`config.mk`:
```
export PLATFORM = asap7
export DESIGN_NAME = led_effect_scheduler
export DESIGN_NICKNAME = d
export VERILOG_FILES = /design/src/rtl/led_effect_scheduler.sv
export SDC_FILE = /design/constraint.sdc
export NUM_CORES = 1
export LEC_CHECK = 0
export BUFFER_PORTS_ARGS = -buffer_cell BUFx2_ASAP7_75t_R
export CAP_MARGIN = 20
export CORE_AREA = 1 1 11 9.2
export CORNER = TC
export CTS_BUF_LIST = BUFx2_ASAP7_75t_R BUFx4_ASAP7_75t_R BUFx8_ASAP7_75t_R
export DETAILED_ROUTE_END_ITERATION = 7
export DIE_AREA = 0 0 12 10.2
export GPL_TIMING_DRIVEN = 0
export PLACE_DENSITY = 0.75
export SLEW_MARGIN = 20
export SYNTH_ARGS = -nofsm -noshare
export SYNTH_HDL_FRONTEND = slang
export SYNTH_SLANG_ARGS = --single-unit
```
`constraint.sdc`:
```
# times in ps, capacitances in fF
create_clock -name clk_25mhz -period 480 [get_ports clk_25mhz]
set_input_delay 96 -clock clk_25mhz [delete_from_list [all_inputs] [get_ports clk_25mhz]]
set_output_delay 96 -clock clk_25mhz [all_outputs]
set_load 5 [all_outputs]
```
`src/rtl/led_effect_scheduler.sv`:
```
// LED effect scheduler: sequences coin, die and win light effects on a
// 16-LED bank. A free-running divider produces the effect tick. One-deep
// pending latches hold die/coin requests. The priority is win > die > coin.
// The effect output is the FSM state itself, so it also serves as the debug
// view of the FSM.
module led_effect_scheduler #(
   parameter int TICK_DIV   = 2500000,
   parameter int COIN_TICKS = 4,
   parameter int DIE_TICKS  = 8
) (
   input  logic        clk_25mhz,
   input  logic        rst,
   input  logic        win,
   input  logic        die_pulse,
   input  logic        coin_pulse,
   output logic [15:0] LED,
   output logic [1:0]  effect,
   output logic        busy
);

   typedef enum logic [1:0] {
      S_IDLE = 2'd0,
      S_COIN = 2'd1,
      S_DIE  = 2'd2,
      S_WIN  = 2'd3
   } state_t;

   localparam logic [25:0] DIV_LAST  = 26'(TICK_DIV - 1);
   localparam logic [3:0]  COIN_LAST = 4'(COIN_TICKS);
   localparam logic [3:0]  DIE_LAST  = 4'(DIE_TICKS);

   state_t      state, state_nx;
   logic [25:0] div_cnt;
   logic        tick;
   logic [3:0]  tick_cnt, tick_cnt_nx, tick_cnt_inc;
   logic [15:0] led_nx;
   logic        die_pend, coin_pend;
   logic        die_clr, coin_clr;

   assign tick         = (div_cnt == DIV_LAST);
   assign tick_cnt_inc = tick_cnt + 4'd1;
   assign effect       = state;
   assign busy         = (state != S_IDLE);

   // Free-running tick divider; it is never realigned to effect starts.
   always_ff @(posedge clk_25mhz or posedge rst) begin
      if (rst)       div_cnt <= '0;
      else if (tick) div_cnt <= '0;
      else           div_cnt <= div_cnt + 26'd1;
   end

   // State, LED, tick count and pending-latch registers.
   // A pulse in the same cycle as its clear wins, so it leaves the latch set.
   always_ff @(posedge clk_25mhz or posedge rst) begin
      if (rst) begin
         state     <= S_IDLE;
         LED       <= '0;
         tick_cnt  <= '0;
         die_pend  <= 1'b0;
         coin_pend <= 1'b0;
      end else begin
         state     <= state_nx;
         LED       <= led_nx;
         tick_cnt  <= tick_cnt_nx;
         die_pend  <= die_pulse  | (die_pend  & ~die_clr);
         coin_pend <= coin_pulse | (coin_pend & ~coin_clr);
      end
   end

   // Next-state, LED pattern and latch-clear decisions.
   always_comb begin
      state_nx    = state;
      led_nx      = LED;
      tick_cnt_nx = tick_cnt;
      die_clr     = 1'b0;
      coin_clr    = 1'b0;
      if (win) begin
         state_nx = S_WIN;
         if (state != S_WIN) led_nx = 16'hAAAA;
         else if (tick)      led_nx = {LED[0], LED[15:1]};
      end else begin
         case (state)
            S_WIN: begin
               state_nx = S_IDLE;
               led_nx   = 16'h0000;
            end
            S_IDLE, S_COIN: begin
               if (die_pend) begin
                  // Die also preempts a running coin, which is then lost.
                  state_nx    = S_DIE;
                  led_nx      = 16'hFFFF;
                  tick_cnt_nx = 4'd0;
                  die_clr     = 1'b1;
               end else if (state == S_IDLE) begin
                  if (coin_pend) begin
                     state_nx    = S_COIN;
                     led_nx      = 16'hFFFF;
                     tick_cnt_nx = 4'd0;
                     coin_clr    = 1'b1;
                  end else begin
                     led_nx = 16'h0000;
                  end
               end else if (tick) begin
                  tick_cnt_nx = tick_cnt_inc;
                  if (tick_cnt_inc == COIN_LAST) begin
                     state_nx = S_IDLE;
                     led_nx   = 16'h0000;
                  end else begin
                     led_nx = ~LED;
                  end
               end
            end
            S_DIE: begin
               if (tick) begin
                  tick_cnt_nx = tick_cnt_inc;
                  if (tick_cnt_inc == DIE_LAST) begin
                     state_nx = S_IDLE;
                     led_nx   = 16'h0000;
                  end else begin
                     led_nx = {2'b00, LED[15:2]};
                  end
               end
            end
            default: begin
               state_nx = S_IDLE;
               led_nx   = 16'h0000;
            end
         endcase
      end
   end

endmodule

```
==> results of run 1 <==
state kept, by name, indices dropped and copies added (netlist names):
name	cells
div_cnt	26
die_pend	1
tick_cnt	4
LED	16
effect	2
coin_pend	1
placed cells by master (no fill, tap or decap), drive strengths merged, types with 8 or more instances in the layout:
cell type and n:
DFFASRHQN 50, OR3 24, OA21 11, BUF 44, INV 38, AO32 14, AOI21 11, XOR2 10
NAND3 8, AND2 11, OR5 8, NAND2 19, TIEHI 50, AND3 25, AOI211 9, AO21 8
critical path: cells and delay by family (launching register included):
kind                      cells  cell delay [ps]
and+or+nand+nor               4              219
xor gates and xnor gates      1               35
buffers and inverters         1               28
DFF                           1               85
routing by layer:
layer,track usage (%),up-vias,routed length (µm)
M1,-,1147,-
M2,20.48,1733,319
M3,15.63,190,375
M4,1.916,20,73
M5,2.319,0,19
M6,0,0,0
M7,0,-,0
worst paths after layout:
| path | startpoint | to | slack, ps |
|---|---|---|---|
| worst max register to register | div_cnt[0]$_DFF_PP0_ | div_cnt[24]$_DFF_PP0_ | 97 |
| min in group clk_25mhz | coin_pulse | coin_pend$_DFF_PP0_ | 45 |
| worst min-delay path | rst | die_pend$_DFF_PP0_ | 30 |
| max in group asynchronous | rst | div_cnt[1]$_DFF_PP0_ | 370 |
| worst min register to register | div_cnt[0]$_DFF_PP0_ | div_cnt[0]$_DFF_PP0_ | 58 |
| worst max-delay path | div_cnt[0]$_DFF_PP0_ | div_cnt[24]$_DFF_PP0_ | 97 |
kinds of logic after synthesis:
logic type / synth area share (%)
buffers and inverters: 6.069
other: 0.1023
and+or+nand+nor: 26.25
AOI/OAI and AO/OA: 17.59
DFF: 44.32
xor gates and xnor gates: 5.660
through the flow:
| stage | power [mW] | std cells | hold slack, ps | util [%] |
|---|---|---|---|---|
| after floorplan | 0.3050 | 342 | 55.18 | - |
| after global placement | 0.3458 | 425 | 57.03 | 60.05 |
| after detailed placement | 0.3488 | 427 | 57.38 | 60.80 |
| after CTS | 0.4026 | 435 | 29.18 | 61.56 |
| after global routing | 0.4164 | 435 | 27.10 | 61.56 |
| final | 0.4030 | 435 | 30.07 | 61.56 |
layout make-up:
type / instances / area [µm²]
Fill cell: 426 / 30.94
Buffer: 14 / 1.064
Tie cell: 50 / 2.187
Inverter: 35 / 1.545
Clock buffer: 5 / 0.3645
Sequential cell: 50 / 18.95
Tap cell: 60 / 1.750
Timing Repair Buffer: 25 / 2.260
Multi-Input combinational cell: 193 / 21.17
Clock inverter: 3 / 0.2479
power by group through the flow:
stage / sequential [mW] / combinational (mW) / clock (mW)
after global placement: 0.151 / 0.194 / 0
after CTS: 0.148 / 0.198 / 0.0573
after detailed placement: 0.152 / 0.197 / 0
after floorplan: 0.148 / 0.157 / 0
final: 0.148 / 0.198 / 0.0570
after global routing: 0.150 / 0.206 / 0.0605
==> impl_metrics.yaml, run 1 <==
detailed_routing:
  finalWirelength_um: 787
  drc: 0
  wl_per_cell_um: 1.809
  vias: 3090
  antenna_left: 0
  avgViaCountPerCell: 7.103
  drt_iter0_markers: 90
  dr.pass1.iters: 2
power:
  net-switching-power_mw: 0.1903
  p_clk_share_pct: 14.1
  power_density_mw_per_mm2: 8134
  ir_drop_v: 0.003439
  pwr-share-seq_pct: 36.7
  cellInternalPower_mw: 0.2127
  p_sw_share_pct: 47.22
  power_leakage_nw: 33.75
  pwr-share-comb_pct: 49.1
placement:
  port-buffer-count: 23
  gp_congestion: 0.5623
  post_dp_cell_area_um2: 48.93
  place_ws_ps: 107.4
  hpwl_um: 574.9
floorplan:
  io_pins: 24
  die_h_um: 10.20
  die_area_um2: 122.4
  coreArea_um2: 80.48
  die_x_um: 12
  start_util_pct: 53.13
  std_cell_rows: 30
worst_setup_path:
  r2r_cells: 6
  endpoint_kind: "flip-flop"
  critPathMaxFanout: 10
  critPathLaunchType: "flip-flop"
  crit_chain: "OR5x1, OR5x1, BUFx3, OR4x1, OR4x1, XOR2x2"
  cpMaxStageDelayCell: "DFFASRHQNx1"
  crit_required_ps: 526
  cpPeakStageDelay_ps: 85
  crit_arrival_ps: 429
  crit_type: "reg -> reg"
yosys:
  synth-seq-area-share_pct: 44.32
  ys_seq_elements: 50
  syn_avg_cell_area_um2: 0.1459
  synthArstFlopShare_pct: 100.0
  synthCells: 293
  synth_top_area_share_pct: 44.32
  synth_common_cells: "DFFASRHQNx1 (50), INVx1 (35), AND3x1 (25)"
  synthTopCellsByArea: "DFFASRHQNx1 (44%), AND3x1 (5.1%), OR3x1 (4.9%)"
  synth_area_um2: 42.76
  synthDistinctLibCells: 29
  post-synth-top-count-cell: "DFFASRHQNx1"
  ys.flop_type: "DFFASRHQNx1"
  yosysTopAreaCell: "DFFASRHQNx1"
  ys_warn_count: 1
grt:
  grt_pass1_wl_um: 1296
  grt_pass1_vias: 2728
  grt_max_degree: 26
  grtUsageTotal_pct: 8.237
  gr-total-overflow: 0
clocking:
  clkTransAtPathRegs_ps: 50
  cts_tree: "built"
  clock_path_buffers: 2
  worstSkewPairLatency_ps: 60
  ctsHoldBuffers: 0
  root_buffer: "BUFx2"
  htree_levels: 2
  cts_resized: 0
  cts_setup_buffers: 0
  clkSinkCount: 50
  cts_inserted_buffers: 5
layout:
  drive_gt1_share_pct: 24.53
  final_area_um2: 49.54
  fin_nets: 379
  areaGrowthSynthToFinish_pct: 15.85
  diodes: 0
timing:
  fin_setup_tns_ps: 0
  finalCritPeriodShare_pct: 79.85
  grt_setup_unrepaired: "false"
  layout_setup_ws_ps: 96.74
  period_minus_slack_ps: 383.3
  max_clock_freq_mhz: 2609
  final_max_slew_viol_count: 0
  worst_pin_slew_ps: 106.4
  clock_skew_ps: 7.402
  setup_viol: 0
  relSlewSlack_pct: 66.75
  hold_violations: 0
hold_path:
  min_path_type: "in -> async"
run:
  cap_viol_max_count: 0
outcome:
  status: "completed"
No activity file was read; power rests on OpenSTA's default activity.
==> run 2, diff against run 1 <==
PLACE_DENSITY = 0.78   (was 0.75)
clock period = 314 ps   (was 480 ps; I/O delays follow)
==> run 2 against run 1 <==
  * Largest cell class unchanged
  * Sequential power grew 56%
  * Clock-buffer cell count grew 1
  * Flip-flop and latch count is the same
  * Clock skew shrank 0.38 ps
  * Critical path depth grew 1
  * Cell count grew 4.8%
  * The flow now finishes with violations (setup timing)
  * Routed wire length grew 8.1%
  * Utilization grew 5.1 points
==> impl_metrics.yaml, run 2 (same netlist as run 1, synthesis figures left out) <==
clocking:
  worstSkewPairLatency_ps: 59
  clkSinkCount: 50
  cts_inserted_buffers: 5
  cts_tree: "built"
  root_buffer: "BUFx2"
  clkTransAtPathRegs_ps: 47
  htree_levels: 2
  clock_path_buffers: 2
layout:
  multi_input_area_um2: 21.90
  largestRegisters: "div_cnt x26, LED x16, tick_cnt x4"
  final_cell_mix: "DFFASRHQNx1 (50), TIEHIx1 (50), BUFx2 (35)"
  drive_gt1_share_pct: 30.30
  utilization_pct: 66.67
  final_area_um2: 53.65
  largest_reg_flops: 26
  areaGrowthSynthToFinish_pct: 25.47
  fillCellCount: 404
  diodes: 0
  regArea_um2: 18.95
  finalNonFillerCells: 456
  fin_nets: 400
  top_register: "div_cnt"
grt:
  grt_max_degree: 24
  grt_pass1_wl_um: 1400
  gr-total-overflow: 0
  grt_pass1_vias: 2929
  grtUsageTotal_pct: 8.777
worst_setup_path:
  endpoint_kind: "flip-flop"
  crit_required_ps: 355
  cpPeakStageDelay_ps: 70
  crit_chain: "OR5x1, OR5x1, OR4x1, BUFx6f, BUFx12f, AOI21x1, AND4x1"
  crit_type: "reg -> reg"
  critPathMaxFanout: 5
  crit_arrival_ps: 374
  cp_common_cell: "OR5x1"
  crit_family: "simple AND/OR/NAND/NOR gates"
  critPathLaunchType: "flip-flop"
  cpMaxStageDelayCell: "DFFASRHQNx1"
  critPathBufInv: 2
detailed_routing:
  avgViaCountPerCell: 7.026
  finalWirelength_um: 851
  wl_per_cell_um: 1.866
  vias: 3204
  dr.pass1.iters: 4
  drt_iter0_markers: 75
  antenna_left: 0
  drc: 0
outcome:
  violations: "setup timing"
  status: "complete, but fails checks"
power:
  power_leakage_nw: 43.87
  power_density_mw_per_mm2: 11860
  power_mw: 0.6366
  ir_drop_v: 0.005496
floorplan:
  coreArea_um2: 80.48
  die_h_um: 10.20
  die_x_um: 12
  io_pins: 24
  die_area_um2: 122.4
  start_util_pct: 53.13
  std_cell_rows: 30
timing:
  worst_pin_slew_ps: 88.73
  layout_setup_ws_ps: -19.93
  period_minus_slack_ps: 333.9
  finalCritPeriodShare_pct: 106.3
  grt_setup_unrepaired: "true"
  final_max_slew_viol_count: 0
  clock_skew_ps: 7.018
  hold_violations: 0
  setup_viol: 31
  max_clock_freq_mhz: 2995
  relSlewSlack_pct: 72.27
  holdWs_ps: 12.80
run:
  cap_viol_max_count: 0
hold_path:
  min_path_type: "in -> reg"
placement:
  gp_congestion: 0.5735
  port-buffer-count: 23
  dp_cells: 427
  post_dp_cell_area_um2: 49.28
  hpwl_um: 599.7
## run 2: cell types whose count changed in the layout (fill, tap and decap cells not counted), sizes merged
cell,previous run,this run
BUF,44,66
INV,38,37
## run 2: final cells by class
class | instances | share of cell area (%)
sequential | 50 | 35.33
multi-input combinational | 193 | 40.82
clock inverter | 2 | 0.2717
clock buffer | 6 | 1.005
tap | 60 | 3.261
tie | 50 | 4.076
timing repair buffer | 47 | 9.185
inverter | 35 | 2.908
buffer | 13 | 3.152
## run 2: final timing paths
path,from,end,slack (ps),depth (start not counted)
max,div_cnt[4]$_DFF_PP0_,effect[0]$_DFFE_PP0P_,-20,7
min,die_pulse,die_pend$_DFF_PP0_,13,2
max reg2reg,div_cnt[4]$_DFF_PP0_,effect[0]$_DFFE_PP0P_,-20,7
min reg2reg,div_cnt[25]$_DFF_PP0_,div_cnt[25]$_DFF_PP0_,64,2
max in group asynchronous,rst,LED[4]$_DFFE_PP0P_,209,5
min in group asynchronous,rst,tick_cnt[3]$_DFFE_PP0P_,16,3
## run 2: timing repair
action | CTS | global route
gates cloned | 3 | 0
hold buffers | 1 | 0
setup buffers | 14 | 4
endpoints found under the hold margin | 6 | 0
resized for setup | 21 | 9
setup endpoints to repair | 35 | 39
pin swaps | 18 | 19
## run 2: layer usage
| metal | wire [µm] | track usage [%] | vias up |
|---|---|---|---|
| M7 | 0 | 0 | - |
| M5 | 17 | 1.862 | 0 |
| M1 | - | - | 1185 |
| M3 | 420 | 17.77 | 224 |
| M4 | 91 | 1.884 | 25 |
| M2 | 322 | 21.19 | 1770 |
| M6 | 0 | 0 | 0 |
## run 2: report_power, final
part,internal [mW],switching [mW],leakage [nW]
logic,0.126,0.189,35.0
clock network,0.0297,0.0606,0.733
registers,0.187,0.0442,8.13
## run 2: through the flow
stage,TNS (ps),setup WS (ps)
5_1_grt,-506.3,-29.01
4_1_cts,-337.1,-24.70
6_report,-281.4,-19.93
3_5_place_dp,-938.5,-57.34
2_1_floorplan,-304.3,-41.27
3_3_place_gp,-859.7,-55.12
==> run 3, diff against run 2 <==
BUFFER_PORTS_ARGS = not set   (was -buffer_cell BUFx2_ASAP7_75t_R)
DONT_BUFFER_PORTS = 1   (was not set)
PLACE_DENSITY = 0.75   (was 0.78)
==> run 3 against run 2 <==
  * Clock power is 2% lower
  * Sequential share of layout area is 1.2 points higher
  * Via count is 4.4% lower
  * Critical path depth stayed put
  * Hold slack worse by 7.0 ps
  * Flip-flop and latch count stayed put
  * Routed wire length is 0.24% lower
  * Non-clock buffer count is 25 lower
  * Maximum frequency is 0.87% lower
  * The run still ends with setup timing unresolved
  * Register-to-register slack worse by 3 ps
  * First-iteration DRC count is 6.7% higher
==> impl_metrics.yaml, run 3 (same netlist as run 1, synthesis figures left out) <==
layout:
  diodes: 0
  fillCellCount: 430
  final_cell_mix: "DFFASRHQNx1 (50), TIEHIx1 (50), INVx1 (31)"
  top_register: "div_cnt"
  final_area_um2: 51.93
  fin_nets: 375
  utilization_pct: 64.53
  largest_reg_flops: 26
  largestRegisters: "div_cnt x26, LED x16, tick_cnt x4"
  finalNonFillerCells: 431
  multi_input_area_um2: 22.22
  regArea_um2: 18.95
  areaGrowthSynthToFinish_pct: 21.45
  drive_gt1_share_pct: 26.68
floorplan:
  io_pins: 24
  coreArea_um2: 80.48
  std_cell_rows: 30
  die_h_um: 10.20
  die_x_um: 12
  start_util_pct: 53.13
  die_area_um2: 122.4
run:
  cap_viol_max_count: 0
detailed_routing:
  finalWirelength_um: 849
  m2_length_um: 331
  wl_per_cell_um: 1.970
  antenna_left: 0
  drt_iter0_markers: 80
  wl_m3_um: 413
  avgViaCountPerCell: 7.104
  drc: 0
  route.m4.wl_um: 88
  vias: 3062
  dr.pass1.iters: 3
worst_setup_path:
  crit_arrival_ps: 375
  critPathMaxFanout: 5
  critPathLaunchType: "flip-flop"
  r2r_cells: 7
  rr_endpoint: "effect[0]$_DFFE_PP0P_"
  critPathCapture: "effect[0]$_DFFE_PP0P_"
  crit_type: "reg -> reg"
  reg2reg_slack_ps: -23
  endpoint_kind: "flip-flop"
  startpoint: "div_cnt[1]$_DFF_PP0_"
  crit_required_ps: 352
  r2r-start: "div_cnt[1]$_DFF_PP0_"
clocking:
  clock_path_buffers: 2
  cts_inserted_buffers: 5
  root_buffer: "BUFx2"
  clkTransAtPathRegs_ps: 44
  htree_levels: 2
  clkSinkCount: 50
  worstSkewPairLatency_ps: 56
  cts_tree: "built"
timing:
  period_minus_slack_ps: 336.9
  setup_viol: 29
  hold_violations: 0
  final_max_slew_viol_count: 0
  clock_skew_ps: 6.189
  fin_setup_tns_ps: -335.5
  finalCritPeriodShare_pct: 107.3
  layout_setup_ws_ps: -22.86
  holdWs_ps: 5.757
  max_clock_freq_mhz: 2969
  worst_pin_slew_ps: 87.07
  relSlewSlack_pct: 72.79
  grt_setup_unrepaired: "true"
outcome:
  status: "complete, but fails checks"
  violations: "setup timing"
placement:
  hpwl_um: 583.1
  gp_congestion: 0.5606
  place_ws_ps: -59.69
  dp_cells: 404
  post_dp_cell_area_um2: 47.55
  port-buffer-count: 0
grt:
  grt_pass1_vias: 2791
  grt_max_degree: 23
  grtUsageTotal_pct: 8.645
  grt_pass1_wl_um: 1376
  gr-total-overflow: 0
power:
  power_leakage_nw: 41.22
  power_density_mw_per_mm2: 11710
  power_mw: 0.6083
  ir_drop_v: 0.005953
hold_path:
  min_path_type: "in -> async"
==> run 3: report_power, final <==
group / total [mW] / switching, mW / internal, mW / leakage [nW]
Clock: 0.0886 / 0.0576 / 0.0310 / 0.699
Combinational: 0.287 / 0.185 / 0.102 / 32.4
Sequential: 0.233 / 0.0457 / 0.187 / 8.13
==> run 3: final cells by class <==
cell class | count | area share, %
tap | 60 | 3.369
inverter | 35 | 3.060
timing repair buffer | 22 | 5.306
tie | 50 | 4.211
sequential | 50 | 36.50
clock buffer | 7 | 1.179
buffer | 13 | 3.481
clock inverter | 1 | 0.1123
multi-input combinational | 193 | 42.78
==> run 3: critical path, cell delays in order (launching register included) <==
cell and delay, ps:
DFFASRHQNx1 70, OR5x1 58, OR5x1 48, OR4x1 45, BUFx6f 28, BUFx12f 21, AOI21x1 11, AND4x1 34
==> run 3: routing by layer <==
layer | part of all wire [%] | vias up | GRT usage (%)
M1 | - | 1132 | -
M2 | 39 | 1723 | 21.46
M3 | 49 | 188 | 16.96
M4 | 10 | 19 | 2.299
M5 | 1.9 | 0 | 1.405
M6 | 0 | 0 | 0
M7 | 0 | - | 0
==> run 3: how the worst min path moves through the flow <==
| stage | startpoint | endpoint | slack [ps] |
|---|---|---|---|
| after global routing | rst | tick_cnt[3]$_DFFE_PP0P_ | 4 |
| after detailed placement | rst | tick_cnt[3]$_DFFE_PP0P_ | 56 |
| after global placement | div_cnt[0]$_DFF_PP0_ | div_cnt[0]$_DFF_PP0_ | 57 |
| after floorplan | div_cnt[0]$_DFF_PP0_ | div_cnt[0]$_DFF_PP0_ | 55 |
| final | rst | tick_cnt[3]$_DFFE_PP0P_ | 6 |
| after CTS | rst | tick_cnt[3]$_DFFE_PP0P_ | 5 |
==> run 3: repair_timing <==
item / CTS / global route
cloned: 3 / 0
pin swaps: 19 / 15
hold buffers: 3 / 0
gates resized for setup: 25 / 7
setup endpoints to repair: 37 / 37
setup buffers: 10 / 4
hold endpoints to repair: 10 / 0
